===== config.mk =====
export PLATFORM = asap7
export DESIGN_NAME = ram_queue_reader
export DESIGN_NICKNAME = d
export VERILOG_FILES = /design/src/rtl/ram_queue_reader_pkg.sv /design/src/rtl/ram_queue_reader_reg_fifo.sv /design/src/rtl/ram_queue_reader.sv
export SDC_FILE = /design/constraint.sdc
export NUM_CORES = 1
export LEC_CHECK = 0
export ABC_AREA = 0
export BUFFER_PORTS_ARGS = -buffer_cell BUFx4_ASAP7_75t_R
export CORE_ASPECT_RATIO = 0.75
export CORE_MARGIN = 1.2
export CORE_UTILIZATION = 32
export CORNER = BC
export CTS_CLUSTER_SIZE = 10
export DETAILED_ROUTE_END_ITERATION = 8
export MAX_ROUTING_LAYER = M5
export PLACE_DENSITY = 0.55
export SYNTH_ARGS = -nofsm -noshare
export SYNTH_HDL_FRONTEND = slang
export SYNTH_HIERARCHICAL = 1
export SYNTH_MINIMUM_KEEP_SIZE = 0
export SYNTH_SLANG_ARGS = --single-unit

===== constraint.sdc =====
# times in ps, capacitances in fF
create_clock -name clk -period 210 [get_ports clk]
set_input_delay 31.5 -clock clk [delete_from_list [all_inputs] [get_ports clk]]
set_output_delay 31.5 -clock clk [all_outputs]
set_load 1 [all_outputs]

===== src/rtl/ram_queue_reader_pkg.sv =====
// Shared constants and small sizing helpers for the RAM-queue read side.
// No ports; imported by reg_fifo and ram_queue_reader.
package ram_queue_reader_pkg;

  // Read latency of the RAM queue port: data arrives one cycle after a fired read.
  localparam int Q_RD_LATENCY = 32'sd1;

  // Number of entries in the local holding buffer.
  function automatic int buf_depth(input int log2_buf);
    return 32'sd1 << log2_buf;
  endfunction

  // Width of an occupancy counter able to represent 0..buf_depth inclusive.
  function automatic int count_width(input int log2_buf);
    return log2_buf + 32'sd1;
  endfunction

endpackage


===== src/rtl/ram_queue_reader_reg_fifo.sv =====
// reg_fifo: flop-based holding buffer, 2**LOG2_BUF entries of DATA_WIDTH bits.
// Ports:
//   clk, reset   rising-edge clock, synchronous active-high reset
//   clr_i        synchronous clear of pointers and count (contents kept)
//   wr_en_i      write wr_data_i at the tail
//   wr_data_i    data to store
//   rd_en_i      advance the head (caller guarantees count_o != 0)
//   rd_data_o    entry at the head
//   count_o      occupancy, 0..2**LOG2_BUF
module reg_fifo
  import ram_queue_reader_pkg::*;
#(
  parameter int DATA_WIDTH = 4,
  parameter int LOG2_BUF   = 1
) (
  input  logic                  clk,
  input  logic                  reset,
  input  logic                  clr_i,
  input  logic                  wr_en_i,
  input  logic [DATA_WIDTH-1:0] wr_data_i,
  input  logic                  rd_en_i,
  output logic [DATA_WIDTH-1:0] rd_data_o,
  output logic [LOG2_BUF:0]     count_o
);

  localparam int DEPTH = buf_depth(LOG2_BUF);

  logic [DATA_WIDTH-1:0] mem_q [DEPTH];
  logic [LOG2_BUF-1:0]   wr_ptr_q;
  logic [LOG2_BUF-1:0]   rd_ptr_q;
  logic [LOG2_BUF:0]     count_q;

  // Storage, pointers and occupancy; pointers wrap naturally at DEPTH.
  always_ff @(posedge clk) begin
    if (reset) begin
      wr_ptr_q <= '0;
      rd_ptr_q <= '0;
      count_q  <= '0;
      for (int i = 0; i < DEPTH; i++) begin
        mem_q[i] <= '0;
      end
    end else if (clr_i) begin
      wr_ptr_q <= '0;
      rd_ptr_q <= '0;
      count_q  <= '0;
    end else begin
      if (wr_en_i) begin
        mem_q[wr_ptr_q] <= wr_data_i;
        wr_ptr_q        <= wr_ptr_q + (LOG2_BUF)'(1);
      end
      if (rd_en_i) begin
        rd_ptr_q <= rd_ptr_q + (LOG2_BUF)'(1);
      end
      // Simultaneous write and read leaves the occupancy unchanged.
      case ({wr_en_i, rd_en_i})
        2'b10:   count_q <= count_q + (LOG2_BUF + 1)'(1);
        2'b01:   count_q <= count_q - (LOG2_BUF + 1)'(1);
        default: count_q <= count_q;
      endcase
    end
  end

  assign rd_data_o = mem_q[rd_ptr_q];
  assign count_o   = count_q;

endmodule


===== src/rtl/ram_queue_reader.sv =====
// ram_queue_reader: drains a RAM-backed queue (1-cycle read latency) into a
// registered valid/ready stream, issuing reads only when buffer space is
// guaranteed so no entry is lost or duplicated.
// Ports:
//   clk, reset   rising-edge clock, synchronous active-high reset
//   q_empty_i    queue empty flag
//   q_rready_o   read request; a read fires when q_rready_o & ~q_empty_i
//   q_rdata_i    queue data, valid the cycle after a fired read
//   m_valid_o    downstream valid (buffer non-empty)
//   m_data_o     downstream data (buffer head)
//   m_ready_i    downstream accept
//   flush_i      drop buffered and in-flight entries
//   count_o      entries held in the buffer (in-flight excluded)
module ram_queue_reader
  import ram_queue_reader_pkg::*;
#(
  parameter int DATA_WIDTH = 4,
  parameter int LOG2_BUF   = 1
) (
  input  logic                  clk,
  input  logic                  reset,
  input  logic                  q_empty_i,
  output logic                  q_rready_o,
  input  logic [DATA_WIDTH-1:0] q_rdata_i,
  output logic                  m_valid_o,
  output logic [DATA_WIDTH-1:0] m_data_o,
  input  logic                  m_ready_i,
  input  logic                  flush_i,
  output logic [LOG2_BUF:0]     count_o
);

  localparam int            CW      = count_width(LOG2_BUF);
  localparam logic [CW:0]   DEPTH_W = (CW + 1)'(buf_depth(LOG2_BUF));

  logic              inflight_q;
  logic              inflight_d;
  logic              rst_q;
  logic              pop_s;
  logic              fire_s;
  logic              rready_s;
  logic [CW:0]       need_s;
  logic [CW-1:0]     count_s;

  assign m_valid_o  = (count_s != '0);
  assign pop_s      = m_valid_o & m_ready_i;
  assign fire_s     = rready_s & ~q_empty_i;
  assign inflight_d = fire_s & ~flush_i;
  assign q_rready_o = rready_s;
  assign count_o    = count_s;

  // Credit rule: request only if held + in-flight - leaving still leaves a free slot.
  always_comb begin
    need_s = {1'b0, count_s} + {{CW{1'b0}}, inflight_q} - {{CW{1'b0}}, pop_s};
    // rst_q keeps requests off for the first cycle after reset is released.
    if (reset | rst_q | flush_i) begin
      rready_s = 1'b0;
    end else begin
      rready_s = (need_s < DEPTH_W);
    end
  end

  // In-flight tracking and post-reset hold-off flag.
  always_ff @(posedge clk) begin
    if (reset) begin
      inflight_q <= 1'b0;
      rst_q      <= 1'b1;
    end else begin
      inflight_q <= inflight_d;
      rst_q      <= 1'b0;
    end
  end

  // Returning read data is captured only while a read is outstanding and no
  // flush is discarding it; pops are ignored for state during a flush.
  reg_fifo #(
    .DATA_WIDTH (DATA_WIDTH),
    .LOG2_BUF   (LOG2_BUF)
  ) u_buf (
    .clk       (clk),
    .reset     (reset),
    .clr_i     (flush_i),
    .wr_en_i   (inflight_q & ~flush_i),
    .wr_data_i (q_rdata_i),
    .rd_en_i   (pop_s & ~flush_i),
    .rd_data_o (m_data_o),
    .count_o   (count_s)
  );

endmodule


# Word-level counts from Yosys, hierarchy flattened
# Memories as Yosys holds them, arrays and structs flattened. A register that Yosys moved wholly into a read port is not among the register bits.
# Index checks and enable logic that the tools add are counted.
totals:
  ramBits: 8
  input_bits: 9
  output_inout_bits: 8
  register_bits: 6
  memories: 1
mem_list:
  columns: ["name", "depth", "width", "read_ports", "rd_ports_with_merged_regs", "write_ports", "line", "source"]
  rows:
  - ["u_buf.mem_q", 2, 4, 1, 1, 2, "ram_queue_reader_reg_fifo.sv:28", "logic [DATA_WIDTH-1:0] mem_q [DEPTH];"]
classes:
  eq_ne: 2
  addsub: 6
  magnitude_cmp: 1
  muxes: 13
  bitwise_logic: 9
  reduce_logical: 4
op_table:
  columns: ["operator", "count"]
  rows:
  - ["$mux W1", 11]
  - ["$and A1 B1 Y1", 5]
  - ["$mux W4", 1]
  - ["$pmux W2 S2", 1]
  - ["$reduce_bool A2 Y1", 2]
  - ["$reduce_or A4 Y1", 1]
  - ["$add A2 B1 Y3", 1]
  - ["$lt A3 B2 Y1 const B", 1]
  - ["$sub A3 B1 Y3", 1]
  - ["$add A1 B1 Y1 const B", 2]
  - ["$add A2 B1 Y2 const B", 1]
  - ["$eq A2 B1 Y1 const B", 1]
  - ["$eq A2 B2 Y1 const B", 1]
  - ["$not A1 Y1", 2]
  - ["$or A1 B1 Y1", 2]
  - ["$reduce_or A2 Y1", 1]
  - ["$sub A2 B1 Y2 const B", 1]

# Logic depth before layout (Yosys ltp)
# Gate-level depths: netlist of run 1.
logic_depth:
  word_depth: 8
  mapped_depth: 7
  mapped_depth_nobuf: 7

# Hierarchy
# Netlist of run 1, hierarchy kept.
modules_own_cells:
  columns: ["module", "instances", "cells_per_inst", "seq_area_each_um2", "area_per_inst_um2"]
  rows:
  - ["reg_fifo", 1, 66, 3.791, 8.777]
  - ["ram_queue_reader", 1, 14, 0.583, 1.779]

# Least setup slack after synthesis of run 1
# Ideal clock, no wire load.
synth_path:
  path_type: "flip-flop to flip-flop"
  start: "register u_buf.count_q[0] (netlist: u_buf/count_o[0])"
  end: "register u_buf.count_q[1] (netlist: u_buf/count_o[1])"
  setup_ps: 15.1
  synth_period_minus_slack_ps: 173.2
  t_arrival_ps: 158.2
  stages_incl_launch_ff: 8
  slack_ps: 36.8
  path_buffers: 0
  path_cell_list: "DFFHQNx1 > INVx2 > OR2x2 > AND3x1 > INVx1 > OR3x2 > AOI21x1 > OA21x2"
synth_between:
  elab_chain_cells: 5
  elab_cells_between_ends: 9
  cone_classes: "add/sub (2); eq/ne (2); mux (1); bitwise (2); reduce/logical (2)"
synth_lines:
  columns: ["element", "line", "source"]
  rows:
  - ["start: declaration", "ram_queue_reader_reg_fifo.sv:31", "logic [LOG2_BUF:0] count_q;"]
  - ["start signal: assignment", "ram_queue_reader_reg_fifo.sv:56", "2'b10: count_q <= count_q + (LOG2_BUF + 1)'(1);"]
  - ["start signal: assignment", "ram_queue_reader_reg_fifo.sv:57", "2'b01: count_q <= count_q - (LOG2_BUF + 1)'(1);"]
  - ["start signal: assignment", "ram_queue_reader_reg_fifo.sv:58", "default: count_q <= count_q;"]
  - ["$reduce_bool A2 Y1 (*)", "ram_queue_reader.sv:44", "assign m_valid_o = (count_s != '0);"]
  - ["named net m_valid_o", "ram_queue_reader.sv:25", "output logic m_valid_o,"]
  - ["$and A1 B1 Y1 (*)", "ram_queue_reader.sv:45", "assign pop_s = m_valid_o & m_ready_i;"]
  - ["$and A1 B1 Y1 (*)", "ram_queue_reader.sv:84", ".rd_en_i (pop_s & ~flush_i),"]
  - ["$eq A2 B1 Y1 / $eq A2 B2 Y1 (equally long branches)", "ram_queue_reader_reg_fifo.sv:55", "case ({wr_en_i, rd_en_i})"]
  - ["$pmux W2 S2 / $reduce_bool A2 Y1 (equally long branches)", null, null]
# Mark *: on every way through the listed nets, which the timed path passes. The rest lies on a longest branch.
# A chain may end at the register's enable or synchronous reset.

# Final worst setup path of run 1
layout_path:
  start: "register u_buf.count_q[0] (netlist: u_buf/count_o[0])"
  end: "output q_rready_o"
layout_between:
  elab_chain_cells: 5
  elab_cells_between_ends: 6
  cone_classes: "add/sub (2); order compare (1); mux (1); bitwise (1); reduce/logical (1)"
layout_lines:
  columns: ["element", "line", "source"]
  rows:
  - ["parallel branches: the longest is 2 deep, another holds $add A2 B1 Y3", null, null]
  - ["$sub A3 B1 Y3 (*)", "ram_queue_reader.sv:53", "need_s = {1'b0, count_s} + {{CW{1'b0}}, inflight_q} - {{CW{1'b0}}, pop_s};"]
  - ["$lt A3 B2 Y1 (*)", "ram_queue_reader.sv:58", "rready_s = (need_s < DEPTH_W);"]
  - ["$mux W1 (*)", "ram_queue_reader.sv:55", "if (reset | rst_q | flush_i) begin"]
  - ["end: declaration", "ram_queue_reader.sv:23", "output logic q_rready_o,"]
# Mark *: on every way between the ends.

==> results of run 1 <==
[critical path, cell delays in order (launching register included)]
cell,delay (ps)
DFFHQNx1_ASAP7_75t_R,47
INVx2_ASAP7_75t_R,14
OAI21x1_ASAP7_75t_R,12
AO21x2_ASAP7_75t_R,18
AND4x2_ASAP7_75t_R,25
BUFx4_ASAP7_75t_R,18
[cells in the final DEF, fill, tap and decap left out]
| cell | netlist | final |
|---|---|---|
| AND2x2_ASAP7_75t_R | 4 | 4 |
| AND3x1_ASAP7_75t_R | 2 | 2 |
| AND4x2_ASAP7_75t_R | 1 | 1 |
| AND5x2_ASAP7_75t_R | 1 | 1 |
| AO21x2_ASAP7_75t_R | 1 | 1 |
| AOI21x1_ASAP7_75t_R | 2 | 2 |
| BUFx2_ASAP7_75t_R | 1 | 4 |
| BUFx4_ASAP7_75t_R | 0 | 16 |
| DFFHQNx1_ASAP7_75t_R | 15 | 15 |
| INVx1_ASAP7_75t_R | 11 | 11 |
| INVx2_ASAP7_75t_R | 2 | 2 |
| INVx3_ASAP7_75t_R | 1 | 1 |
| NAND2x1_ASAP7_75t_R | 12 | 12 |
| NOR2x1_ASAP7_75t_R | 2 | 2 |
| OA211x2_ASAP7_75t_R | 8 | 8 |
| OA21x2_ASAP7_75t_R | 5 | 5 |
| OAI21x1_ASAP7_75t_R | 1 | 1 |
| OR2x2_ASAP7_75t_R | 1 | 1 |
| OR3x1_ASAP7_75t_R | 3 | 3 |
| OR3x2_ASAP7_75t_R | 1 | 1 |
| XNOR2x2_ASAP7_75t_R | 4 | 4 |
[registers in the layout (all words and copies together), names as in the netlist, named ones only]
signal,count
inflight_q,1
u_buf/rd_ptr_q,1
u_buf/mem_q,8
u_buf/count_o,2
rst_q,1
u_buf/wr_ptr_q,1
[metal layers]
metal	routed length, um	track usage [%]	up-vias
M1	-	-	292
M7	0	-	-
M5	10	1.642	0
M6	0	-	0
M3	72	5.407	34
M2	76	8.110	371
M4	13	1.952	13
[logic make-up (layout without fill, tap and decap cells)]
logic type | count (synthesis) | in the layout | synth area share, %
and+or+nand+nor | 27 | 27 | 24.72
AOI/OAI and AO/OA | 17 | 17 | 17.96
buffers and inverters | 17 | 34 | 9.807
DFF | 15 | 15 | 41.44
xor gates and xnor gates | 4 | 4 | 6.077
[final cells by class]
| type | instances | share of cell area, % |
|---|---|---|
| Clock buffer | 4 | 2.225 |
| Inverter | 14 | 5.117 |
| Multi-Input combinational cell | 48 | 39.27 |
| Sequential cell | 15 | 33.37 |
| Tap cell | 34 | 7.564 |
| Timing Repair Buffer | 16 | 12.46 |
[final timing paths]
kind	startpoint	to	slack, ps	cells after the start
worst min register to register	rst_q	inflight_q	49	1
worst max register to register	u_buf/count_o[0]	u_buf/count_o[1]	33	7
worst max-delay path	u_buf/count_o[0]	q_rready_o	12	5
worst min-delay path	reset	rst_q	5	1
[per-stage QoR]
step           worst slack (ps)  hold slack [ps]  total power, uW  cell area, um2
6_report                  11.99            5.226            184.4           13.11
3_3_place_gp              34.88            40.89            129.4           12.82
3_5_place_dp              30.91            40.67            129.4           12.82
2_1_floorplan             36.78            22.30            120.4           10.56
4_1_cts                   11.41            4.993            185.6           13.11
5_1_grt                   6.200            3.409            189.4           13.11
[report_power, final]
group | internal, uW | switching (uW)
clock | 25.4 | 33.9
sequential | 108 | 0.905
combinational | 9.32 | 6.77
==> qor.csv, run 1 <==
stage,metric,value,unit
clocking,cts_buffer_depth,2,
global_route,pin_count_of_the_biggest_net_entering_global_routing,9,
die,fp.coreArea,30.24,um2
setup_path,required,179,ps
timing,final_min_period_over_clock_period,94.29,%
synthesis,synthesis.area_per_instance,0.1319,um2
route,first_iter_violations,6,
route,route.antenna.remaining_nets,0,
pwr,vdd_ir_max,2589,uV
timing,finalHoldViolCount,0,
clocking,tritoncts,done,
timing,final_period_minus_worst_setup_slack,198.0,ps
route,route.final.wire_length,171,um
pwr,power.leakage,0.008540,uW
clocking,ctsHtreeMaxLevel,1,
synthesis,cell_type_contributing_the_most_total_cell_area_after_synthesis,DFFHQNx1_ASAP7_75t_R,
cells_and_area,ff_latch_area,4.374,um2
setup_path,worstSetupStartpointType,flip-flop,
global_route,overflow,0,
setup_path,critical_path_class,flip-flop to primary output,
synthesis,synth_instances,80,
synthesis,synth_async_reset_ratio,0,%
synthesis,synthesis.area,10.56,um2
clocking,cts.sink_count,15,
cells_and_area,multiInputGateArea,5.147,um2
timing,timing_worst_slew_pin_value,56.02,ps
timing,rsz0062_at_grt,no,
cells_and_area,fin_util,43.35,%
timing,fmax,5050,MHz
clocking,cts_buffers,3,
timing,maxSlewViolCount,0,
timing,tns,0,ps
global_route,first_pass_grt_wire_length,275,um
timing,report.final.setup_viol,0,
die,pin_count,17,
clocking,path_clk_slew,20,ps
synthesis,synth-seq-area-share,41.44,%
route,wire_per_inst,1.305,um
cells_and_area,design.final.nets,107,
clocking,cts_hold_buf,0,
timing,timing.max_slew.rel_slack,82.49,%
die,dieWidth,9.031,um
clocking,post_cts_setup_buffer_count,0,
synthesis,most_common_cell_in_the_netlist,DFFHQNx1_ASAP7_75t_R,
synthesis,yosys.cell_types.count,21,
cells_and_area,areaGrowthSynthToFinish,24.17,%
global_route,grt_pass1_vias,654,
cells_and_area,number_of_filler_cells_placed_in_the_layout,164,
synthesis,ys_top_cells_by_count,"DFFHQNx1_ASAP7_75t_R, NAND2x1_ASAP7_75t_R, INVx1_ASAP7_75t_R, OA211x2_ASAP7_75t_R, OA21x2_ASAP7_75t_R",
die,die_area,66.59,um2
clocking,worstSkewPairLatency,31,ps
synthesis,syn_nets,89,
clocking,post_cts.resized_instances,0,
route,drc_errors,0,
hold_path,hold_class,input pin to flip-flop,
setup_path,data_arrival_at_the_endpoint_of_the_critical_path,167,ps
route,drtPass1Iterations,2,
cells_and_area,final_instance_count_excl_fillers,131,
flow_run,cap_viol_max_count,0,
place,numPortBuffers,16,
place,gpl.final_weighted_congestion,0.5205,
synthesis,synthesis.yosys.warnings,33,
cells_and_area,n_antenna_cell,0,
clocking,clockRootBuffer,BUFx2_ASAP7_75t_R,
pwr,powerDensity,14070,nW/um2
die,die-height,7.373,um
place,final_hpwl_dp,129,um
die,rows,17,
die,initial_core_util,34.91,%
place,dp_cells,127,
outcome,outcome,finished clean,
cells_and_area,layout-drive-gt1-share,50.52,%
synthesis,synth.ff_latch_count,15,
route,vias,710,
synthesis,synthTopCellsByArea,"DFFHQNx1_ASAP7_75t_R, NAND2x1_ASAP7_75t_R, OA211x2_ASAP7_75t_R",
setup_path,worst-path-max-fanout,5,
global_route,gr-usage-all-layers,4.503,%
setup_path,sort_of_element_at_the_end_of_the_critical_path,primary output,
synthesis,synth_ff_type,DFFHQNx1_ASAP7_75t_R,
synthesis,synth.top_cell.area_share,41.44,%
timing,clock-skew-final,2.196,ps
route,avgViaCountPerCell,5.420,
(Power assumes the default switching activity.)
==> run 2, diff against run 1 <==
--- a/config.mk
+++ b/config.mk
@@ -6,6 +6,7 @@
 export NUM_CORES = 1
 export LEC_CHECK = 0
 export ABC_AREA = 0
+export ABC_CLOCK_PERIOD_IN_PS = 210
 export BUFFER_PORTS_ARGS = -buffer_cell BUFx4_ASAP7_75t_R
 export CORE_ASPECT_RATIO = 0.75
 export CORE_MARGIN = 1.2
@@ -14,7 +15,7 @@
 export CTS_CLUSTER_SIZE = 10
 export DETAILED_ROUTE_END_ITERATION = 8
 export MAX_ROUTING_LAYER = M5
-export PLACE_DENSITY = 0.55
+export PLACE_DENSITY = 0.52
 export SYNTH_ARGS = -nofsm -noshare
 export SYNTH_HDL_FRONTEND = slang
 export SYNTH_HIERARCHICAL = 1
==> constraint.sdc (replaced) <==
# times in ps, capacitances in fF
create_clock -name clk -period 210 [get_ports clk]
set_input_delay 42 -clock clk [delete_from_list [all_inputs] [get_ports clk]]
set_output_delay 42 -clock clk [all_outputs]
set_load 1 [all_outputs]
==> qor.csv, run 2 (synthesis gave the netlist of run 1 again) <==
stage,metric,value,unit,change
clocking,cts_buffers,3,,unchanged
pwr,switching_power,40.34,uW,-2.9%
timing,final_min_period_over_clock_period,95.88,%,+1.6 points
pwr,internal_portion_of_total_power,142.9,uW,about the same
route,drc_errors,0,,unchanged
timing,fmax,4967,MHz,-1.7%
cells_and_area,final_cell_area,13.21,um2,+0.78%
flow_run,cap_viol_max_count,0,,unchanged
clocking,cts_buffer_depth,2,,unchanged
setup_path,critical_path_class,flip-flop to primary output,,
place,gpl.final_weighted_congestion,0.4825,,-7.3%
timing,maxSlewViolCount,0,,unchanged
cells_and_area,n_antenna_cell,0,,unchanged
setup_path,cp_num_buf_inv,2,,unchanged
timing,hold-worst-slack,15.38,ps,+10.16 ps
setup_path,worst_path_max_delay_cell,DFFHQNx1_ASAP7_75t_R,,
cells_and_area,areaGrowthSynthToFinish,25.14,%,
route,vias,678,,-4.5%
global_route,first_pass_grt_wire_length,283,um,+2.9%
die,die-height,7.373,um,unchanged
clocking,tritoncts,done,,
setup_path,timing.critical_path.from,u_buf/count_o[0],,
setup_path,worstSetupStartpointType,flip-flop,,
timing,final_period_minus_worst_setup_slack,201.3,ps,+3.332 ps
timing,rsz0062_at_grt,no,,
cells_and_area,max_flop_register,u_buf/mem_q,,
pwr,powerDensity,13880,nW/um2,-1.4%
route,wire_per_inst,1.235,um,-5.4%
clocking,cts_hold_buf,0,,unchanged
hold_path,hold_path_startpoint,reset,,
die,rows,17,,unchanged
timing,report.final.setup_viol,0,,unchanged
pwr,comb_power_share,8.7,%,about the same
cells_and_area,number_of_flip_flops_in_the_largest_register,8,,unchanged
timing,timing.max_slew.rel_slack,82.62,%,+0.13 points
clocking,clockRootBuffer,BUFx2_ASAP7_75t_R,,
place,dp_cells,127,,unchanged
pwr,power.leakage,0.008721,uW,+2.1%
setup_path,required,168,ps,-10 ps
timing,clock-skew-final,2.275,ps,+0.07912 ps
pwr,pwr-share-clk,31.7,%,-0.4 points
route,first_iter_violations,20,,+14
route,route.final.wire_length,163,um,-4.7%
pwr,sequential_cell_fraction_of_total_power,59.5,%,+0.4 points
die,fp.coreArea,30.24,um2,unchanged
clocking,ctsHtreeMaxLevel,1,,unchanged
outcome,outcome,finished clean,,
cells_and_area,layout-drive-gt1-share,51.02,%,+0.50 points
setup_path,worst-path-max-fanout,5,,unchanged
cells_and_area,final_instance_count_excl_fillers,132,,+0.76%
cells_and_area,design.final.nets,108,,+0.93%
clocking,worstSkewPairLatency,31,ps,about the same
global_route,grt_pass1_vias,693,,+6.0%
timing,final_worst_setup_slack,8.656,ps,-3.332 ps
global_route,overflow,0,,unchanged
route,route.antenna.remaining_nets,0,,unchanged
clocking,path_clk_slew,19,ps,about the same
setup_path,cp_top_family,flip-flops,,
global_route,gr-usage-all-layers,4.505,%,about the same
timing,finalHoldViolCount,0,,unchanged
setup_path,r2r_start,u_buf/count_o[0],,
die,dieWidth,9.031,um,unchanged
route,avgViaCountPerCell,5.136,,-5.2%
global_route,pin_count_of_the_biggest_net_entering_global_routing,9,,unchanged
place,final_hpwl_dp,134.1,um,+4.0%
pwr,vdd_ir_max,3179,uV,+23%
pwr,switching_share,22.01,%,-0.51 points
route,drtPass1Iterations,2,,unchanged
timing,timing_worst_slew_pin_value,55.62,ps,-0.4007 ps
place,detailed_place.area,12.82,um2,unchanged
setup_path,data_arrival_at_the_endpoint_of_the_critical_path,159,ps,-7 ps
clocking,cts.sink_count,15,,unchanged
die,pin_count,17,,unchanged
cells_and_area,final_cell_mix,"DFFHQNx1_ASAP7_75t_R, BUFx4_ASAP7_75t_R, NAND2x1_ASAP7_75t_R, INVx1_ASAP7_75t_R, OA211x2_ASAP7_75t_R",,
setup_path,timing.critical_path.cells,"INVx2, OAI21x1, AO21x2, AND4x2, BUFx4f",,
hold_path,hold_class,input pin to flip-flop,,
die,die_area,66.59,um2,unchanged
die,initial_core_util,34.91,%,unchanged
setup_path,sort_of_element_at_the_end_of_the_critical_path,primary output,,
place,numPortBuffers,16,,unchanged
cells_and_area,number_of_filler_cells_placed_in_the_layout,146,,-11%
timing,tns,0,ps,unchanged
place,detailedPlace.worstSlack,29.77,ps,-1.142 ps
setup_path,stage_delay_of_the_slowest_cell_on_the_critical_path,48,ps,about the same
run 2: final cells by class:
type / instances / area [um2] / area share (%)
timing repair buffer: 17 / 1.735 / 13.13
multi-input combinational: 48 / 5.147 / 38.96
sequential: 15 / 4.374 / 33.11
inverter: 14 / 0.6707 / 5.077
clock buffer: 4 / 0.2916 / 2.208
tap: 34 / 0.9914 / 7.506
run 2: through the flow:
| step | total power (uW) | util, % |
|---|---|---|
| 2_1_floorplan | 120.4 | - |
| 3_3_place_gp | 129.3 | 42.38 |
| 3_5_place_dp | 129.3 | 42.38 |
| 4_1_cts | 184.8 | 43.35 |
| 5_1_grt | 189.8 | 43.68 |
| 6_report | 183.3 | 43.68 |
run 2: worst register-to-register path, stage delays in order (launching register included):
cell                  delay (ps)
DFFHQNx1_ASAP7_75t_R          46
INVx2_ASAP7_75t_R             16
OR2x2_ASAP7_75t_R             19
AND3x1_ASAP7_75t_R            24
INVx1_ASAP7_75t_R             11
OR3x2_ASAP7_75t_R             26
AOI21x1_ASAP7_75t_R            9
OA21x2_ASAP7_75t_R            17
run 2: path summary, 6_finish.rpt:
check | cells past startpoint | to | slack (ps)
setup / recovery | 5 | q_rready_o | 9
hold / removal | 1 | rst_q | 15
setup reg to reg | 7 | u_buf/count_o[1] | 36
hold reg to reg | 1 | inflight_q | 49
run 2: power by group through the flow:
stage / Clock (uW) / Combinational (uW) / Sequential [uW]
floorplan: 0 / 7.28 / 113
global placement: 0 / 16.0 / 113
detailed placement: 0 / 16.0 / 113
CTS: 59.6 / 16.1 / 109
global route: 64.0 / 16.8 / 109
finish: 58.2 / 16.0 / 109
run 2: per-layer routing:
metal	vias up	wire [um]	track usage (%)
M3	28	67	5.659
M6	0	0	-
M1	294	-	-
M4	13	10	2.393
M7	-	0	-
M2	343	75	7.787
M5	0	8	1.231
run 2: what timing repair did:
action / in CTS / in global routing
setup endpoints to repair: 0 / 1
gates resized for setup: 0 / 1
setup buffers: 0 / 1
==> run 3, diff against run 2 <==
--- a/config.mk
+++ b/config.mk
@@ -6,12 +6,13 @@
 export NUM_CORES = 1
 export LEC_CHECK = 0
 export ABC_AREA = 0
-export ABC_CLOCK_PERIOD_IN_PS = 210
+export ABC_CLOCK_PERIOD_IN_PS = 259
 export BUFFER_PORTS_ARGS = -buffer_cell BUFx4_ASAP7_75t_R
 export CORE_ASPECT_RATIO = 0.75
 export CORE_MARGIN = 1.2
 export CORE_UTILIZATION = 32
 export CORNER = BC
+export CTS_BUF_LIST = BUFx8_ASAP7_75t_R BUFx16f_ASAP7_75t_R
 export CTS_CLUSTER_SIZE = 10
 export DETAILED_ROUTE_END_ITERATION = 8
 export MAX_ROUTING_LAYER = M5
==> constraint.sdc (replaced) <==
# times in ps, capacitances in fF
create_clock -name clk -period 259 [get_ports clk]
set_input_delay 51.8 -clock clk [delete_from_list [all_inputs] [get_ports clk]]
set_output_delay 51.8 -clock clk [all_outputs]
set_load 1 [all_outputs]
==> qor.csv, run 3 (synthesis gave the netlist of run 1 again) <==
stage,metric,value,unit,change
cells_and_area,final_cell_mix,"BUFx4_ASAP7_75t_R, DFFHQNx1_ASAP7_75t_R, NAND2x1_ASAP7_75t_R, INVx1_ASAP7_75t_R, OA211x2_ASAP7_75t_R",,
hold_path,hold_class,input pin to flip-flop,,
cells_and_area,design.final.nets,107,,-0.93%
timing,maxSlewViolCount,0,,unchanged
timing,timing.max_slew.rel_slack,82.34,%,-0.28 points
global_route,overflow,0,,unchanged
timing,clock-skew-final,1.132,ps,-1.143 ps
clocking,cts_hold_buf,0,,unchanged
timing,rsz0062_at_grt,no,,
clocking,path_clk_slew,10,ps,-9 ps
setup_path,required,207,ps,+39 ps
outcome,outcome,finished clean,,
timing,final_min_period_over_clock_period,84.00,%,
cells_and_area,ff_latch_area,4.374,um2,unchanged
pwr,sequential_cell_fraction_of_total_power,48.0,%,-12 points
timing,final_worst_setup_slack,41.44,ps,+32.78 ps
cells_and_area,max_flop_register,u_buf/mem_q,,
setup_path,data_arrival_at_the_endpoint_of_the_critical_path,166,ps,+6 ps
clocking,tritoncts,done,,
global_route,grt_pass1_vias,668,,-3.6%
route,drtPass1Iterations,5,,+3
timing,fmax,4596,MHz,
route,wl_m3,63,um,-6.0%
route,route.antenna.remaining_nets,0,,unchanged
cells_and_area,number_of_filler_cells_placed_in_the_layout,159,,+8.9%
clocking,post_cts.resized_instances,0,,unchanged
clocking,cts_buffer_depth,2,,unchanged
setup_path,sort_of_element_at_the_end_of_the_critical_path,primary output,,
pwr,switching_power,36.55,uW,-9.4%
cells_and_area,multiInputGateArea,5.147,um2,unchanged
place,final_hpwl_dp,132.4,um,-1.3%
timing,finalHoldViolCount,0,,unchanged
route,first_iter_violations,8,,-60%
clocking,ctsHtreeMaxLevel,1,,unchanged
route,routed-wl-m4,12,um,+20%
route,vias,664,,-2.1%
pwr,vdd_ir_max,3451,uV,+8.6%
setup_path,worstSetupStartpointType,flip-flop,,
die,pin_count,17,,unchanged
global_route,first_pass_grt_wire_length,279,um,-1.4%
pwr,comb_power_share,7.0,%,-1.7 points
die,die-height,7.373,um,unchanged
route,wire_per_inst,1.229,um,-0.47%
cells_and_area,areaGrowthSynthToFinish,26.93,%,
pwr,switching_share,19.61,%,-2.4 points
pwr,power.leakage,0.008855,uW,+1.5%
clocking,cts_buffers,3,,unchanged
cells_and_area,n_antenna_cell,0,,unchanged
die,die_area,66.59,um2,unchanged
die,initial_core_util,34.91,%,unchanged
route,avgViaCountPerCell,5.069,,-1.3%
clocking,post_cts_setup_buffer_count,0,,unchanged
setup_path,worst-path-max-fanout,5,,unchanged
place,numPortBuffers,16,,unchanged
place,gpl.final_weighted_congestion,0.4759,,-1.4%
die,dieWidth,9.031,um,unchanged
place,detailedPlace.worstSlack,63.66,ps,+33.89 ps
clocking,worstSkewPairLatency,33,ps,+2 ps
cells_and_area,number_of_flip_flops_in_the_largest_register,8,,unchanged
pwr,powerDensity,13910,nW/um2,+0.24%
die,rows,17,,unchanged
route,wl_m2,73,um,-2.7%
clocking,clockRootBuffer,BUFx8_ASAP7_75t_R,,
global_route,gr-usage-all-layers,4.459,%,-0.047 points
route,drc_errors,0,,unchanged
hold_path,hold_depth,1,,unchanged
setup_path,critical_path_class,flip-flop to primary output,,
setup_path,worst-r2r-cell-count,7,,unchanged
flow_run,cap_viol_max_count,0,,unchanged
clocking,cts.sink_count,15,,unchanged
timing,timing_worst_slew_pin_value,56.52,ps,+0.9006 ps
cells_and_area,mostFrequentLayoutCell,BUFx4_ASAP7_75t_R,,
timing,tns,0,ps,unchanged
pwr,pwr-share-clk,45.1,%,+13 points
global_route,pin_count_of_the_biggest_net_entering_global_routing,10,,+1
pwr,internal_portion_of_total_power,149.8,uW,+4.8%
die,fp.coreArea,30.24,um2,unchanged
timing,final_period_minus_worst_setup_slack,217.6,ps,
route,route.final.wire_length,161,um,-1.2%
cells_and_area,layout-drive-gt1-share,50.52,%,-0.50 points
timing,report.final.setup_viol,0,,unchanged
[run 3: changes by cell type in the layout (fill, tap and decap cells not counted)]
cell                change
BUFx2_ASAP7_75t_R       -4
BUFx3_ASAP7_75t_R       -1
BUFx4_ASAP7_75t_R       +1
BUFx4f_ASAP7_75t_R      -1
BUFx8_ASAP7_75t_R       +3
INVx2_ASAP7_75t_R       +1
[run 3: path summary, 6_finish.rpt]
path	startpoint	endpoint	slack, ps
worst max-delay path	u_buf/count_o[0]	q_rready_o	41
worst max register to register	u_buf/count_o[0]	u_buf/count_o[1]	85
worst min register to register	rst_q	inflight_q	51
worst min-delay path	reset	rst_q	26
[run 3: layout make-up]
class	instances	share of cell area, %
Inverter	14	5.005
Multi-Input combinational cell	48	38.41
Clock inverter	1	0.4353
Timing Repair Buffer	16	12.19
Sequential cell	15	32.64
Tap cell	34	7.399
Clock buffer	3	3.917
[run 3: per-layer routing]
layer | share of wire [%] | track usage (%)
M2 | 45 | 7.490
M3 | 39 | 5.609
M4 | 7.5 | 2.393
M5 | 6.8 | 1.436
M6 | 0 | -
M7 | 0 | -
[run 3: metrics by stage]
| step | cell area (um2) | total power [uW] | utilization [%] | hold WS [ps] | std cells |
|---|---|---|---|---|---|
| 6_report | 13.40 | 186.4 | 44.31 | 26.10 | 131 |
| 5_1_grt | 13.40 | 191.0 | 44.31 | 25.00 | 131 |
| 4_1_cts | 13.40 | 187.8 | 44.31 | 25.73 | 131 |
| 3_5_place_dp | 12.82 | 104.9 | 42.38 | 50.76 | 127 |
| 3_3_place_gp | 12.82 | 104.8 | 42.38 | 48.76 | 127 |
| 2_1_floorplan | 10.56 | 97.64 | - | 42.60 | 80 |
[run 3: critical path, cell delays in order, from the launching register on]
cell                  delay [ps]
DFFHQNx1_ASAP7_75t_R          45
INVx2_ASAP7_75t_R             14
OAI21x1_ASAP7_75t_R           12
AO21x2_ASAP7_75t_R            18
AND4x2_ASAP7_75t_R            25
BUFx4_ASAP7_75t_R             18
[run 3: power groups by stage]
stage               Clock, uW  Sequential, uW  Combinational [uW]
floorplan                   0            91.7                5.90
global placement            0            91.8                13.0
detailed placement          0            91.9                13.0
CTS                      85.3            89.4                13.1
global route             88.0            89.3                13.7
finish                   84.0            89.4                13.0
